$ cat src/rtl/memory_access_stage.sv
// MEM pipeline stage: issues loads/stores on a req/ack data port, resolves taken branches,
// stalls upstream while an access is in flight, and drives the MEM/WB register.
// Optional feature macro: MEM_SUBWORD_EN (byte/half/word accesses with lane steering).
module memory_access_stage #(
  parameter int DMEM_ADDR_W    = 64,
  parameter int TIMEOUT_CYCLES = 255
) (
  input  logic                   i_clk,
  input  logic                   i_rst,
  input  logic [31:0]            i_exmem_instruction,
  input  logic [63:0]            i_exmem_pc,
  input  logic [63:0]            i_exmem_rs2_value,
  input  logic [63:0]            i_exmem_alu_result,
  input  logic                   i_exmem_alu_zero,
  input  logic [63:0]            i_exmem_jmp_addr,
  input  logic                   i_exmem_branch,
  input  logic                   i_exmem_mem_write,
  input  logic                   i_exmem_mem_read,
  input  logic                   i_exmem_mem_to_reg,
  input  logic                   i_exmem_reg_write,
  output logic                   o_dmem_req,
  output logic                   o_dmem_we,
  output logic [DMEM_ADDR_W-1:0] o_dmem_addr,
  output logic [63:0]            o_dmem_wdata,
  output logic [7:0]             o_dmem_be,
  input  logic                   i_dmem_ack,
  input  logic [63:0]            i_dmem_rdata,
  output logic                   o_stall,
  output logic                   o_pc_src,
  output logic [63:0]            o_pc_target,
  output logic                   o_bus_error,
  output logic [31:0]            o_memwb_instruction,
  output logic [63:0]            o_memwb_pc,
  output logic [63:0]            o_memwb_alu_result,
  output logic [63:0]            o_memwb_read_data,
  output logic                   o_memwb_mem_to_reg,
  output logic                   o_memwb_reg_write
);

  typedef enum logic {IDLE, ACCESS} state_t;

  state_t      state;
  logic [15:0] timeout_cnt;

  logic [31:0] cap_instruction;
  logic [63:0] cap_pc;
  logic [63:0] cap_alu_result;
  logic        cap_mem_to_reg;
  logic        cap_reg_write;
  logic        cap_is_load;

  logic                   mem_op;
  logic                   branch_taken;
  logic                   timeout_hit;
  logic                   misaligned;
  logic [7:0]             be_next;
  logic [63:0]            wdata_next;
  logic [63:0]            load_data;
  logic [DMEM_ADDR_W-1:0] addr_next;

  // A branch never becomes a memory access even if stray mem controls accompany it.
  assign mem_op       = (i_exmem_mem_read | i_exmem_mem_write) & ~i_exmem_branch;
  assign branch_taken = i_exmem_branch & i_exmem_alu_zero;
  assign timeout_hit  = (timeout_cnt == 16'(TIMEOUT_CYCLES - 1));
  assign addr_next    = {i_exmem_alu_result[DMEM_ADDR_W-1:3], 3'b000};

`ifdef MEM_SUBWORD_EN
  logic [2:0]  req_offset;
  logic [2:0]  cap_funct3;
  logic [2:0]  cap_offset;
  logic [63:0] lane_rdata;
  logic        size_misaligned;

  assign req_offset = i_exmem_alu_result[2:0];
  assign wdata_next = i_exmem_rs2_value << {req_offset, 3'b000};
  assign misaligned = mem_op & size_misaligned;

  always_comb begin
    be_next         = 8'hFF;
    size_misaligned = 1'b0;
    case (i_exmem_instruction[13:12])
      2'b00: be_next = 8'h01 << req_offset;
      2'b01: begin
        be_next         = 8'h03 << req_offset;
        size_misaligned = req_offset[0];
      end
      2'b10: begin
        be_next         = 8'h0F << req_offset;
        size_misaligned = |req_offset[1:0];
      end
      default: begin
        be_next         = 8'hFF;
        size_misaligned = |req_offset;
      end
    endcase
  end

  // Pull the addressed lane down to bit 0, then extend according to the load kind.
  always_comb begin
    lane_rdata = i_dmem_rdata >> {cap_offset, 3'b000};
    case (cap_funct3)
      3'b000:  load_data = {{56{lane_rdata[7]}},  lane_rdata[7:0]};
      3'b001:  load_data = {{48{lane_rdata[15]}}, lane_rdata[15:0]};
      3'b010:  load_data = {{32{lane_rdata[31]}}, lane_rdata[31:0]};
      3'b100:  load_data = {56'd0, lane_rdata[7:0]};
      3'b101:  load_data = {48'd0, lane_rdata[15:0]};
      3'b110:  load_data = {32'd0, lane_rdata[31:0]};
      default: load_data = lane_rdata;
    endcase
  end

  always_ff @(posedge i_clk) begin
    if (i_rst) begin
      cap_funct3 <= 3'd0;
      cap_offset <= 3'd0;
    end else if (state == IDLE && mem_op) begin
      cap_funct3 <= i_exmem_instruction[14:12];
      cap_offset <= req_offset;
    end
  end
`else
  assign be_next    = 8'hFF;
  assign wdata_next = i_exmem_rs2_value;
  assign misaligned = 1'b0;
  assign load_data  = i_dmem_rdata;
`endif

  // Main sequencer: IDLE samples the EX/MEM bundle every edge; ACCESS waits for ack or timeout.
  always_ff @(posedge i_clk) begin
    if (i_rst) begin
      state               <= IDLE;
      timeout_cnt         <= 16'd0;
      cap_instruction     <= '0;
      cap_pc              <= '0;
      cap_alu_result      <= '0;
      cap_mem_to_reg      <= 1'b0;
      cap_reg_write       <= 1'b0;
      cap_is_load         <= 1'b0;
      o_dmem_req          <= 1'b0;
      o_dmem_we           <= 1'b0;
      o_dmem_addr         <= '0;
      o_dmem_wdata        <= '0;
      o_dmem_be           <= '0;
      o_stall             <= 1'b0;
      o_pc_src            <= 1'b0;
      o_pc_target         <= '0;
      o_bus_error         <= 1'b0;
      o_memwb_instruction <= '0;
      o_memwb_pc          <= '0;
      o_memwb_alu_result  <= '0;
      o_memwb_read_data   <= '0;
      o_memwb_mem_to_reg  <= 1'b0;
      o_memwb_reg_write   <= 1'b0;
    end else begin
      o_pc_src    <= 1'b0;
      o_bus_error <= 1'b0;
      case (state)
        IDLE: begin
          o_pc_src    <= branch_taken;
          o_pc_target <= branch_taken ? i_exmem_jmp_addr : 64'd0;
          if (mem_op && !misaligned) begin
            state           <= ACCESS;
            timeout_cnt     <= 16'd0;
            o_stall         <= 1'b1;
            o_dmem_req      <= 1'b1;
            o_dmem_we       <= i_exmem_mem_write;
            o_dmem_addr     <= addr_next;
            o_dmem_wdata    <= wdata_next;
            o_dmem_be       <= be_next;
            cap_instruction <= i_exmem_instruction;
            cap_pc          <= i_exmem_pc;
            cap_alu_result  <= i_exmem_alu_result;
            cap_mem_to_reg  <= i_exmem_mem_to_reg;
            cap_reg_write   <= i_exmem_reg_write;
            cap_is_load     <= i_exmem_mem_read & ~i_exmem_mem_write;
          end else begin
            o_bus_error         <= misaligned;
            o_memwb_instruction <= i_exmem_instruction;
            o_memwb_pc          <= i_exmem_pc;
            o_memwb_alu_result  <= i_exmem_alu_result;
            o_memwb_read_data   <= 64'd0;
            o_memwb_mem_to_reg  <= i_exmem_mem_to_reg;
            o_memwb_reg_write   <= i_exmem_reg_write & ~misaligned;
          end
        end
        ACCESS: begin
          if (i_dmem_ack || timeout_hit) begin
            state               <= IDLE;
            timeout_cnt         <= 16'd0;
            o_stall             <= 1'b0;
            o_dmem_req          <= 1'b0;
            o_bus_error         <= ~i_dmem_ack;
            o_memwb_instruction <= cap_instruction;
            o_memwb_pc          <= cap_pc;
            o_memwb_alu_result  <= cap_alu_result;
            o_memwb_read_data   <= (i_dmem_ack && cap_is_load) ? load_data : 64'd0;
            o_memwb_mem_to_reg  <= cap_mem_to_reg;
            o_memwb_reg_write   <= cap_reg_write & i_dmem_ack;
          end else begin
            timeout_cnt <= timeout_cnt + 16'd1;
          end
        end
        default: state <= IDLE;
      endcase
    end
  end

endmodule

$ cat config.mk
export PLATFORM = ihp-sg13g2
export DESIGN_NAME = memory_access_stage
export DESIGN_NICKNAME = d
export VERILOG_FILES = /design/src/rtl/memory_access_stage.sv
export SDC_FILE = /design/constraint.sdc
export NUM_CORES = 1
export LEC_CHECK = 0
export CAP_MARGIN = 20
export CORE_MARGIN = 22
export CORE_UTILIZATION = 28
export CTS_CLUSTER_DIAMETER = 40
export DETAILED_ROUTE_END_ITERATION = 12
export DONT_BUFFER_PORTS = 1
export GPL_TIMING_DRIVEN = 0
export HOLD_SLACK_MARGIN = 0.1
export PLACE_DENSITY = 0.45
export SETUP_SLACK_MARGIN = 0.2
export SYNTH_ARGS = -nofsm -noshare
export SYNTH_HDL_FRONTEND = slang
export SYNTH_SLANG_ARGS = --single-unit
$ cat constraint.sdc
create_clock -name i_clk -period 3.4 [get_ports i_clk]
set_input_delay 0.34 -clock i_clk [delete_from_list [all_inputs] [get_ports i_clk]]
set_output_delay 0.34 -clock i_clk [all_outputs]
set_load 0.03 [all_outputs]
## Word level (Yosys, flattened, before mapping)

Index checks and enable logic that the tools add are counted.
W data, S select, Z words.

- Muxes and demuxes: 31
- Eq/ne operators: 4
- Reduce and logical (&&, ||, !) cells: 6
- Bitwise logic cells: 9
- Add/subtract/negate cells: 1

Operators by type and width:

| operator | count |
|---|---|
| $mux W64 | 8 |
| $pmux W64 S2 | 3 |
| $mux W32 | 2 |
| $pmux W32 S2 | 1 |
| $mux W16 | 2 |
| $pmux W16 S2 | 1 |
| $add A16 B1 Y16 const B | 1 |
| $eq A16 B8 Y1 const B | 1 |
| $pmux W1 S2 | 5 |
| $mux W1 | 9 |
| $reduce_and A2 Y1 | 3 |
| $and A1 B1 Y1 | 4 |
| $ne A2 B2 Y1 const B | 2 |
| $not A1 Y1 | 4 |
| $ne A2 B1 Y1 const B | 1 |
| $reduce_or A2 Y1 | 1 |
| $logic_and A1 B1 Y1 | 1 |
| $logic_or A1 B1 Y1 | 1 |
| $or A1 B1 Y1 | 1 |

- Word-level logic and storage cells: 73
- Register bits: 600
- Output and inout port bits: 431

## Logic depth before layout (Yosys ltp)

Gate-level depths: netlist of run 1.

- Depth after elaboration: 4
- Gate-level depth with buffers: 10
- Gate-level depth less buffers: 5

## Least setup slack after synthesis of run 1

Ideal clock, no wire load.

- Kind: register to register
- Start point: register timeout_cnt[10]
- End point: register o_memwb_instruction[0]
- Arrival time: 1.232 ns
- Path slack: 2.030 ns
- Library setup time: 0.138 ns
- Stages on the path, launching flop included: 10
- Required time: 3.262 ns
- Cells stage by stage: dfrbpq_1 > or4_1 > nor4_2 > a21o_1 > buf_8 > nand2_2 > buf_8 > buf_16 > buf_16 > a221oi_1

- Cells in the longest elaborated chain, start to end: 4

Ends and longest elaborated chain:

| item | line | source |
|---|---|---|
| from (decl) | 43 | `logic [15:0] timeout_cnt;` |
| from (signal assigned) | 200 | `timeout_cnt <= timeout_cnt + 16'd1;` |
| $eq A16 B8 Y1 | 64 | `assign timeout_hit = (timeout_cnt == 16'(TIMEOUT_CYCLES - 1));` |
| $logic_or A1 B1 Y1 | 187 | `if (i_dmem_ack \|\| timeout_hit) begin` |
| $ne A2 B1 Y1 (no source line) | - |  |
| $reduce_and A2 Y1 (no source line) | - |  |
| to (signal assigned) | 178 | `o_memwb_instruction <= i_exmem_instruction;` |
| to (signal assigned) | 193 | `o_memwb_instruction <= cap_instruction;` |
| to (decl) | 32 | `output logic [31:0] o_memwb_instruction,` |

No other way between the ends.
A chain may end at the register's enable or synchronous reset.

## Final worst setup path of run 1

- Start point: register state
- End point: register o_memwb_pc[22]

- Cells in the longest elaborated chain, start to end: 3
- Elaborated cells on any way between the ends: 5

Ends and longest elaborated chain:

| item | line | source |
|---|---|---|
| from (decl) | 42 | `state_t state;` |
| from (signal assigned) | 131 | `state <= IDLE;` |
| from (signal assigned) | 162 | `state <= ACCESS;` |
| from (signal assigned) | 188 | `state <= IDLE;` |
| $not A1 Y1 (no source line) | - |  |
| $ne A2 B2 Y1 (no source line) | - |  |
| $reduce_and A2 Y1 (no source line) | - |  |
| to (signal assigned) | 179 | `o_memwb_pc <= i_exmem_pc;` |
| to (signal assigned) | 194 | `o_memwb_pc <= cap_pc;` |
| to (decl) | 33 | `output logic [63:0] o_memwb_pc,` |

Parallel ways exist; a longest one is shown, timed or not.

==> impl_summary.log, run 1 <==
[metrics] net count reported at finish: 4,231
[metrics] vertical die dimension: 446 um
[metrics] number of clock sinks seen by CTS: 539
[metrics] antenna violations before repair: 0
[metrics] via count of the first global-routing pass: 23.1k
[metrics] Min Clock Period, post-route: around 2900 ps
[metrics] worst reg2reg setup slack: 550 ps
[metrics] TritonCTS clock tree: done
[metrics] Max-cap violations: 0
[metrics] worst stage delay on the critical path: roughly 330 ps
[metrics] ANT cells: 0
[metrics] Detail Route Metal4 WL: between 2000 and 3000 um
[metrics] DRT Metal2 WL: approximately 75,000 um
[metrics] XOR/XNOR Fraction of Synth Area: less than 1%
[metrics] Slew @ Worst Pin: 483 ps
[metrics] drt via density: 5.41
[metrics] Max Buffers Root-to-Sink: 4
[metrics] router iterations before antenna repair: 5
[metrics] remaining antenna violation count after routing: 0
[metrics] Cells after Synth: about 2.6k
[metrics] routed length on Metal3: a little over 70,000 um
[metrics] setup repair after global routing missed its margin: no
[metrics] row count: ~110
[metrics] floorplan core area: ~0.16 mm2
[metrics] sequence of cells on the critical path: buf_2 > buf_1 > nand2b_1 > a21o_1 > buf_8 > buf_1 > nand2_2 > buf_8 > buf_2 > buf_16 > buf_2 > buf_16 > buf_1 > a221oi_1
[metrics] Die Span X: 446 um
[metrics] clock latency on the worst-skew pair: 410 ps
[metrics] post-synthesis mux area share: 6.46%
[metrics] hold violation total from the final report: 0
[metrics] Crit Path Category: flip-flop to flip-flop
[metrics] Fin Hold WS: 190 ps
[metrics] number of max-fanout violations in the final report: 1
[metrics] post-CTS setup buffer count: 0
[metrics] final core area utilization: 41.7%
[metrics] post-synthesis to final-layout area growth: 48.5%
[metrics] max-slew violation count: 0
[metrics] pin count of the biggest net entering global routing: 17
[metrics] violations in the final reports: max-fanout violations
[metrics] Starting Density: 28.1%
[metrics] maximum vdd drop: just over 0.01 V
[metrics] number of well-tap cells placed: 0
[metrics] power density of the placed cells: 356 mW/mm2
[metrics] CTS Root Buffer Type: buf_16
[metrics] post-detail-place hpwl: 115,000 um
[metrics] Critical R2R Launch: state
[metrics] Worst setup startpoint: state
[metrics] DRC errors left: 0
[metrics] portion of synthesized cell area occupied by the leading cell type: 58.4%
[metrics] largest family of logic cells by synthesized area: compound AO/OA/AOI/OAI gates
[metrics] top cells by area in the synthesized netlist: dfrbpq_1, nand2_1, mux2_1, a221oi_1, a21oi_1
[metrics] status: finished with violations
[metrics] terminus of the critical flop-to-flop path: o_memwb_pc[22]
[metrics] Avg WL per Cell: 37.4 um
[metrics] final weighted congestion of routability-driven global placement: 0.600
[metrics] distinct cell type count of the synthesized netlist: 33
[metrics] commonest cells after routing, fill and taps aside: dfrbpq_1, tiehi, nand2_1, buf_1, dlygate4sd3_1
[metrics] Overflow after GRT: 0
[metrics] period utilization: a little over four fifths
[metrics] clock-pin slew reported for the worst setup and hold paths after clock tree synthesis: 20 ps
[metrics] startpoint class of the critical path: flip-flop
[metrics] worst-case reg-to-reg path depth: 14
[metrics] Filler Cells Inserted: about 9.7k
[metrics] highest attainable clock frequency: 350 MHz
[metrics] share of cells above drive strength 1: 8.45%
[metrics] total length of routed wires: 149,000 um
[metrics] static leakage power: 6.39 uW
[metrics] simple-gate portion of the synthesized area: around 13%
[metrics] mean post-synth cell area: 17.6 um2
[metrics] Synthesis Warnings: 1
[metrics] arrival time of the worst setup path: 3120 ps
[metrics] worst-case headroom to the max-slew limit: 80.7%
[metrics] I/O pin total: 792
[metrics] endpoint of the worst setup timing path: o_memwb_pc[22]
[metrics] area of the die: approximately 0.20 mm2
[metrics] post-synthesis instance area: 0.0452 mm2
[metrics] drt initial violations: around 1.1k
[metrics] input/output buffers: 0
[metrics] cell type of the slowest stage on the worst timing path: buf_2
[metrics] sequential fraction of the synthesis area: 58.4%
[metrics] Worst Skew: ~7.5 ps
[metrics] count of final setup violators: 0
[metrics] count of state elements after synthesis: 539
[metrics] global-route wire length before repair: 204,000 um
[metrics] Worst Path Required: 3670 ps
[metrics] cell type with the largest total area after synthesis: dfrbpq_1
[metrics] count of vias placed by the detailed router: roughly 22k
[metrics] H-tree depth: 5
[metrics] most instantiated flip-flop cell in the synthesis netlist: dfrbpq_1
[metrics] CP Capture Type: flip-flop
[metrics] clock buffer count from CTS: 197
[metrics] global router's overall resource usage: roughly a tenth
[metrics] worst min-delay path category: primary input to flip-flop
[metrics] fraction of the mapped netlist area in compound gates: between 10 and 15%
[metrics] largest driver fanout on the critical path: 8
## report_power, final
| part | internal (uW) | switching (uW) | total [uW] |
|---|---|---|---|
| Clock | 9660 | 3270 | 12900 |
| Sequential | 9060 | 453 | 9510 |
| Combinational | 641 | 770 | 1410 |
## routing by layer
metal,track usage [%],share of wire (%),vias up
Metal2,22.0,51,10100
Metal1,-,-,11100
Metal3,16.4,48,292
Metal5,0,0.00067,-
Metal4,0.197,1.7,4
## how the worst min path moves through the flow
stage                           startpoint                     end  slack [ps]  cells after the start
finish              i_exmem_alu_result[12]  o_memwb_alu_result[12]         190                      3
CTS                 i_exmem_alu_result[41]  o_memwb_alu_result[41]         100                      3
detailed placement     cap_instruction[29]     cap_instruction[29]         290                      2
global placement                cap_pc[63]              cap_pc[63]         290                      2
global route                i_exmem_pc[62]          o_memwb_pc[62]         100                      3
floorplan                    cap_reg_write           cap_reg_write         280                      2
## critical path, delay by kind of cell (launching register included)
family / cells / cell delay, ps
buffers and inverters: 10 / 2030
DFF: 1 / 170
AOI/OAI and AO/OA: 2 / 300
and+or+nand+nor: 2 / 230
## synthesized netlist by cell type, types with 2 or more instances
cell	instances
dfrbpq_1	539
nand2_1	523
inv_1	270
buf_1	232
a21oi_1	231
nor2_1	213
a221oi_1	163
mux2_1	161
o21ai_1	67
a22oi_1	65
buf_2	27
buf_4	13
xor2_1	13
buf_16	9
and2_1	6
nand3_1	6
nand4_1	6
nor3_1	6
buf_8	5
and3_1	2
nor4_2	2
xnor2_1	2
## logic make-up (layout without fill, tap and decap cells)
| logic type | Yosys count | count (layout) |
|---|---|---|
| flip-flops | 539 | 539 |
| multiplexers | 161 | 161 |
| XOR/XNOR | 15 | 15 |
| AND/OR/NAND/NOR | 772 | 772 |
| other | 2 | 542 |
| AO/OA/AOI/OAI | 527 | 527 |
| buffers and inverters | 556 | 1422 |
## area by class of cell
cell class / count / area [um2] / share of cell area [%]
sequential: 539 / 26400 / 39.3
multi-input combinational: 1475 / 14700 / 21.8
clock buffer: 237 / 10200 / 15.2
timing repair buffer: 559 / 7320 / 10.9
tie: 542 / 3930 / 5.86
buffer: 286 / 2640 / 3.94
inverter: 270 / 1470 / 2.19
clock inverter: 70 / 483 / 0.719
## repair_timing
| action | in CTS | in global routing |
|---|---|---|
| endpoints found under the setup margin | 80 | 0 |
| hold buffers | 358 | 1 |
| resized for setup | 2 | 0 |
| endpoints found under the hold margin | 404 | 1 |
## stage by stage
| stage | cells | setup TNS (ps) | worst slack (ps) | power, uW | area [um2] |
|---|---|---|---|---|---|
| floorplan | 3112 | 0 | 2030 | 10200 | 49100 |
| global placement | 3112 | 0 | 1400 | 10600 | 49100 |
| detailed placement | 3312 | -8830 | -171 | 10700 | 50600 |
| CTS | 3977 | 0 | 408 | 24000 | 67100 |
| global route | 3978 | 0 | 231 | 24500 | 67100 |
| finish | 3978 | 0 | 545 | 23900 | 67100 |
Power figures use the tool's default switching activity.
==> inputs of run 2 (changes only) <==
==> constraint.sdc (replaced) <==
create_clock -name i_clk -period 2.85 [get_ports i_clk]
set_input_delay 0.285 -clock i_clk [delete_from_list [all_inputs] [get_ports i_clk]]
set_output_delay 0.285 -clock i_clk [all_outputs]
set_load 0.03 [all_outputs]
==> impl_summary.log, run 2 (same netlist as run 1, synthesis figures left out) <==
[metrics] post-synthesis to final-layout area growth: 48.6% (about the same)
[metrics] number of well-tap cells placed: 0 (unchanged)
[metrics] global-route Metal4 utilization: 0.119% (-0.078 points)
[metrics] Detail Route Metal4 WL: 2230 um (-12%)
[metrics] status: finished with violations
[metrics] arrival time of the worst setup path: 2680 ps (-440 ps)
[metrics] period utilization: 85.6% (+1.6 points)
[metrics] TritonCTS clock tree: done
[metrics] Starting Density: 28.1% (unchanged)
[metrics] setup tns final: 0 ps (unchanged)
[metrics] Tot Pwr: 28,500 uW (+19%)
[metrics] Filler Cells Inserted: 9,665 (+0.021%)
[metrics] highest attainable clock frequency: 410 MHz (+17%)
[metrics] drt initial violations: 1,021 (-10%)
[metrics] net count reported at finish: 4,231 (unchanged)
[metrics] remaining antenna violation count after routing: 0 (unchanged)
[metrics] area of the die: 0.199 mm2 (unchanged)
[metrics] switching portion of total power: 18.8% (about the same)
[metrics] hold path start: i_exmem_reg_write
[metrics] maximum vdd drop: 0.0121 V (+19%)
[metrics] share of cells above drive strength 1: 8.57% (+0.13 points)
[metrics] I/O pin total: 792 (unchanged)
[metrics] power spent charging and discharging nets: 5360 uW (+19%)
[metrics] worst-case headroom to the max-slew limit: 80.6% (-0.13 points)
[metrics] Worst setup startpoint: timeout_cnt[4]
[metrics] clock buffer count from CTS: 197 (unchanged)
[metrics] share of power burned in registers: 39.9% (about the same)
[metrics] vertical die dimension: 446 um (unchanged)
[metrics] setup repair after global routing missed its margin: no
[metrics] CTS Root Buffer Type: buf_16
[metrics] global-route wire length before repair: 200,000 um (-2.2%)
[metrics] count of vias placed by the detailed router: 21.4k (-0.78%)
[metrics] Internal Pwr Total: 23,100 uW (+19%)
[metrics] worst min-delay path category: primary input to flip-flop
[metrics] post-CTS setup buffer count: 0 (unchanged)
[metrics] DRT Metal2 WL: 73,300 um (-2.7%)
[metrics] number of max-fanout violations in the final report: 1 (unchanged)
[metrics] floorplan core area: 0.161 mm2 (unchanged)
[metrics] DRC errors left: 0 (unchanged)
[metrics] hold violation total from the final report: 0 (unchanged)
[metrics] Final Non-Filler Cells: 3,978 (unchanged)
[metrics] pin count of the biggest net entering global routing: 17 (unchanged)
[metrics] final weighted congestion of routability-driven global placement: 0.600 (unchanged)
[metrics] row count: 106 (unchanged)
[metrics] total length of routed wires: 144,000 um (-2.9%)
[metrics] placed cells: 3,312 (unchanged)
[metrics] largest driver fanout on the critical path: 8 (unchanged)
[metrics] Min Clock Period, post-route: 2440 ps (-416 ps)
[metrics] static leakage power: 6.39 uW (about the same)
[metrics] Fin Hold WS: 155 ps (-35.1 ps)
[metrics] antenna violations before repair: 0 (unchanged)
[metrics] Worst Skew: 7.64 ps (+0.119 ps)
[metrics] global router's overall resource usage: 9.24% (-0.27 points)
[metrics] global route hottest layer: Metal2
[metrics] max-slew violation count: 0 (unchanged)
[metrics] Critical R2R Launch: timeout_cnt[4]
[metrics] startpoint class of the critical path: flip-flop
[metrics] via count of the first global-routing pass: 23.1k (-0.13%)
[metrics] H-tree depth: 5 (unchanged)
[metrics] CP Capture Type: flip-flop
[metrics] Crit Path Category: flip-flop to flip-flop
[metrics] clock group share of total power: 54.2% (about the same)
[metrics] combinational fraction of design power: 5.9% (about the same)
[metrics] violations in the final reports: max-fanout violations
[metrics] Die Span X: 446 um (unchanged)
[metrics] power density of the placed cells: 424 mW/mm2 (+19%)
[metrics] GR Util Metal3: 16.0% (-0.42 points)
[metrics] router iterations before antenna repair: 5 (unchanged)
[metrics] Avg WL per Cell: 36.3 um (-2.9%)
[metrics] number of clock sinks seen by CTS: 539 (unchanged)
[metrics] Worst Path Required: 3100 ps (-570 ps)
[metrics] drt via density: 5.37 (-0.78%)
[metrics] routed length on Metal3: 68,700 um (-2.8%)
[metrics] post-detail-place hpwl: 115,000 um (unchanged)
[metrics] Overflow after GRT: 0 (unchanged)
[metrics] input/output buffers: 0 (unchanged)
[metrics] Max Buffers Root-to-Sink: 4 (unchanged)
[metrics] Max-cap violations: 0 (unchanged)
[metrics] count of final setup violators: 0 (unchanged)
[metrics] clock-pin slew reported for the worst setup and hold paths after clock tree synthesis: 20 ps (about the same)
[metrics] Slew @ Worst Pin: 487 ps (+3.34 ps)
[metrics] clock latency on the worst-skew pair: 410 ps (about the same)
[metrics] Global Route Metal2 Usage: 21.4% (-0.62 points)
[metrics] commonest cells after routing, fill and taps aside: dfrbpq_1, tiehi, nand2_1, buf_1, dlygate4sd3_1
[metrics] ANT cells: 0 (unchanged)
==> run 2: area by class of cell <==
class,count,area [um2],area share (%)
plain buffers,286,2640,3.94
clock buffers,237,10200,15.2
clock inverters,70,483,0.719
inverters,270,1470,2.19
multi-input cells,1475,14700,21.8
flip-flops and latches,539,26400,39.3
tie cells,542,3930,5.86
repair buffers,559,7340,10.9
==> run 2: worst paths after layout <==
check | to | slack (ps) | cells after the start
worst max-delay path | o_memwb_instruction[0] | 410 | 14
worst min-delay path | o_memwb_reg_write | 150 | 2
worst max register to register | o_memwb_instruction[0] | 410 | 14
worst min register to register | cap_instruction[29] | 290 | 2
==> run 2: worst max-delay path: stages (launching register included) <==
cell and delay [ps]:
dfrbpq_1 180, buf_8 80, nand4_1 180, nor4_2 170
a21o_1 190, buf_8 100, buf_4 170, nand2_2 80
buf_8 100, buf_2 230, buf_16 140, buf_4 180
buf_16 120, buf_1 150, a221oi_1 210
==> run 2: what timing repair did <==
action                     in CTS  in global routing
hold endpoints to repair      511                  1
hold buffers                  358                  1
pin swaps                       0                  0
setup endpoints to repair     199                164
gates resized for setup         5                  4
==> run 2: layer usage <==
layer   share of wire (%)  vias to the layer above
Metal3                 48                      275
Metal4                1.5                        6
Metal2                 51                     9931
Metal5              0.015                        -
Metal1                  -                    11100
==> run 2: through the flow <==
stage / setup WS [ps] / utilization, % / instance area (um2)
finish: 412 / 41.8 / 67100
global route: 217 / 41.8 / 67100
CTS: 257 / 41.7 / 67100
detailed placement: -721 / 31.4 / 50600
global placement: 854 / 30.5 / 49100
floorplan: 1480 / - / 49100
==> run 2: power by group through the flow <==
stage	clock (uW)	combinational [uW]	sequential (uW)
global placement	0	1230	11400
global route	15900	1890	11400
floorplan	0	923	11300
CTS	15500	1700	11400
finish	15400	1690	11300
detailed placement	0	1340	11400
==> inputs of run 3 (changes only) <==
--- a/config.mk
+++ b/config.mk
@@ -5,12 +5,14 @@
 export SDC_FILE = /design/constraint.sdc
 export NUM_CORES = 1
 export LEC_CHECK = 0
+export ABC_AREA = 1
 export CAP_MARGIN = 20
 export CORE_MARGIN = 22
 export CORE_UTILIZATION = 28
 export CTS_CLUSTER_DIAMETER = 40
 export DETAILED_ROUTE_END_ITERATION = 12
 export DONT_BUFFER_PORTS = 1
+export GPL_ROUTABILITY_DRIVEN = 0
 export GPL_TIMING_DRIVEN = 0
 export HOLD_SLACK_MARGIN = 0.1
 export PLACE_DENSITY = 0.45
==> impl_summary.log, run 3 <==
[metrics] status: finished with violations
[metrics] violations in the final reports: max-fanout violations
[metrics] worst stage delay on the critical path: 300 ps (+70 ps)
[metrics] clock latency on the worst-skew pair: 410 ps (about the same)
[metrics] I/O pin total: 792 (unchanged)
[metrics] portion of synthesized cell area occupied by the leading cell type: 60.1% (+1.7 points)
[metrics] clock buffer count from CTS: 198 (+0.51%)
[metrics] count of state elements after synthesis: 539 (unchanged)
[metrics] Slew @ Worst Pin: 396 ps (-90.2 ps)
[metrics] sequence of cells on the critical path: buf_16 > buf_1 > inv_1 > buf_1 > nand2_1 > buf_2 > nand2_2 > inv_1 > buf_4 > buf_8 > buf_1 > buf_2 > buf_1 > a21oi_1
[metrics] Fin Hold WS: 184 ps (+29.2 ps)
[metrics] setup tns final: 0 ps (unchanged)
[metrics] cell type of the slowest stage on the worst timing path: buf_1
[metrics] XOR/XNOR Fraction of Synth Area: 0% (-0.48 points)
[metrics] Max-cap violations: 0 (unchanged)
[metrics] H-tree depth: 5 (unchanged)
[metrics] cell type with the largest total area after synthesis: dfrbpq_1
[metrics] number of clock sinks seen by CTS: 539 (unchanged)
[metrics] router iterations before antenna repair: 5 (unchanged)
[metrics] worst-case reg-to-reg path depth: 14 (unchanged)
[metrics] most frequent standard cell in the layout excluding fill and tap cells: a21oi_1
[metrics] global router's overall resource usage: 9.93% (+0.69 points)
[metrics] post-detail-place hpwl: 122,000 um (+5.3%)
[metrics] instance count along the most critical hold path: 4 (+2)
[metrics] floorplan core area: 0.155 mm2 (-3.3%)
[metrics] Critical Path Most Common Cell: buf_1
[metrics] highest attainable clock frequency: 434 MHz (+5.8%)
[metrics] Overflow after GRT: 0 (unchanged)
[metrics] count of vias placed by the detailed router: 21.9k (+2.5%)
[metrics] Worst Path Required: 3120 ps (+20 ps)
[metrics] pre-CTS worst setup slack: 244 ps (+965 ps)
[metrics] CTS Root Buffer Type: buf_16
[metrics] Commonest cells post-synth: a21oi_1, dfrbpq_1, o21ai_1
[metrics] drt initial violations: 1,169 (+14%)
[metrics] post-synthesis to final-layout area growth: 49.9%
[metrics] Avg WL per Cell: 37.5 um (+3.3%)
[metrics] top cells by area in the synthesized netlist: dfrbpq_1, a21oi_1, o21ai_1, buf_1, inv_1
[metrics] post-synthesis mux area share: 0% (-6.5 points)
[metrics] count of final setup violators: 0 (unchanged)
[metrics] Die Span X: 440 um (-1.3%)
[metrics] final core area utilization: 42.3% (+0.56 points)
[metrics] FF/Latch Area: 0.0264 mm2 (unchanged)
[metrics] hold path start: i_exmem_branch
[metrics] Critical R2R Launch: state
[metrics] fraction of the mapped netlist area in compound gates: 22.9% (+10 points)
[metrics] worst min-delay path category: primary input to flip-flop
[metrics] Starting Density: 28.2% (+0.13 points)
[metrics] share of cells above drive strength 1: 8.63% (+0.053 points)
[metrics] most instantiated flip-flop cell in the synthesis netlist: dfrbpq_1
[metrics] area of the die: 0.194 mm2 (-2.6%)
[metrics] worst-case headroom to the max-slew limit: 84.2% (+3.6 points)
[metrics] mean post-synth cell area: 16.8 um2 (-4.2%)
[metrics] Final Non-Filler Cells: 4,023 (+1.1%)
[metrics] commonest cells after routing, fill and taps aside: a21oi_1, dfrbpq_1, tiehi, o21ai_1, buf_1
[metrics] Max Buffers Root-to-Sink: 4 (unchanged)
[metrics] CP Capture Type: flip-flop
[metrics] DRC errors left: 0 (unchanged)
[metrics] simple-gate portion of the synthesized area: 7.54% (-5.1 points)
[metrics] Worst Skew: 11.5 ps (+3.82 ps)
[metrics] number of well-tap cells placed: 0 (unchanged)
[metrics] net count reported at finish: 4,272 (+0.97%)
[metrics] post-CTS setup buffer count: 0 (unchanged)
[metrics] Worst setup startpoint: state
[metrics] Cells after Synth: 2,608 (+1.4%)
[metrics] setup repair after global routing missed its margin: no
[metrics] Crit Path Category: flip-flop to flip-flop
[metrics] remaining antenna violation count after routing: 0 (unchanged)
[metrics] distinct cell type count of the synthesized netlist: 27 (-18%)
[metrics] ANT cells: 0 (unchanged)
[metrics] arrival time of the worst setup path: 2570 ps (-110 ps)
[metrics] drt via density: 5.44 (+1.4%)
[metrics] vertical die dimension: 440 um (-1.3%)
[metrics] row count: 104 (-1.9%)
[metrics] buffering stage count on the worst path with inverters included: 11 (+2)
[metrics] PnR worst setup slack: 546 ps (+135 ps)
[metrics] total length of routed wires: 151,000 um (+4.5%)
[metrics] cell depth of the worst setup path: 14 (unchanged)
[metrics] family of cells with the greatest summed delay on the critical path: buffers and inverters
[metrics] input/output buffers: 0 (unchanged)
[metrics] Min Clock Period, post-route: 2300 ps (-135 ps)
[metrics] number of max-fanout violations in the final report: 1 (unchanged)
[metrics] post-synthesis instance area: 0.0439 mm2 (-2.8%)
[metrics] global-route wire length before repair: 209,000 um (+4.4%)
[metrics] sequential fraction of the synthesis area: 60.1% (+1.7 points)
[metrics] max-slew violation count: 0 (unchanged)
[metrics] placed cells: 3,355 (+1.3%)
[metrics] top-count cell post-synth: a21oi_1
[metrics] TritonCTS clock tree: done
[metrics] hold violation total from the final report: 0 (unchanged)
[metrics] via count of the first global-routing pass: 23.2k (+0.58%)
[metrics] static leakage power: 6.12 uW (-4.2%)
[metrics] Filler Cells Inserted: 9,426 (-2.5%)
[metrics] largest driver fanout on the critical path: 8 (unchanged)
[metrics] area of combinational cells with multiple inputs: 0.0134 mm2 (-8.8%)
[metrics] Synthesis Warnings: 1 (unchanged)
[metrics] power density of the placed cells: 436 mW/mm2 (+2.8%)
[metrics] clock-pin slew reported for the worst setup and hold paths after clock tree synthesis: 20 ps (about the same)
[metrics] startpoint class of the critical path: flip-flop
[metrics] period utilization: 80.8% (-4.7 points)
[metrics] largest family of logic cells by synthesized area: compound AO/OA/AOI/OAI gates
[metrics] pin count of the biggest net entering global routing: 17 (unchanged)
[metrics] antenna violations before repair: 6 (+6)
[metrics] maximum vdd drop: 0.00755 V (-37%)
[run 3: layout make-up]
type	count	share of cell area, %
flip-flops and latches	539	40.1
multi-input cells	1492	20.3
clock buffers	236	15.4
repair buffers	563	11.1
tie cells	542	5.98
plain buffers	288	3.87
inverters	287	2.38
clock inverters	76	0.789
[run 3: cells by family after synthesis]
group,count (synthesis)
other,2
AND/OR/NAND/NOR,392
buffers and inverters,575
flip-flops,539
AO/OA/AOI/OAI,1100
[run 3: worst min-delay path, delay by kind of cell]
| kind | cells | cell delay [ps] |
|---|---|---|
| AOI/OAI and AO/OA | 1 | 60 |
| and+or+nand+nor | 2 | 140 |
| buffers and inverters | 1 | 70 |
[run 3: final timing paths]
| check | slack, ps | end |
|---|---|---|
| min reg2reg | 280 | cap_pc[41] |
| min | 180 | o_pc_target[60] |
| max | 550 | o_memwb_instruction[22] |
| max reg2reg | 550 | o_memwb_instruction[22] |
[run 3: timing repair]
item / CTS / global route
gates resized for setup: 0 / 1
hold endpoints to repair: 519 / 0
hold buffers: 356 / 0
setup endpoints to repair: 0 / 64
[run 3: where the power goes]
| group | internal, uW | switching (uW) | total [uW] |
|---|---|---|---|
| registers | 10900 | 652 | 11600 |
| clock network | 11500 | 3900 | 15400 |
| logic | 689 | 1050 | 1740 |
[run 3: metrics by stage]
step | total power (uW) | instance area, um2
final | 28700 | 65800
after global routing | 29500 | 65800
after CTS | 28800 | 65800
after detailed placement | 13000 | 49300
after global placement | 12900 | 47800
after floorplan | 12300 | 47800
[run 3: layer usage]
metal   routed length, um  vias up  track usage, %
Metal1                  -    11400               -
Metal2              77600    10200            23.4
Metal3              70100      358            16.7
Metal4               2940       10           0.161
Metal5                 76        -               0
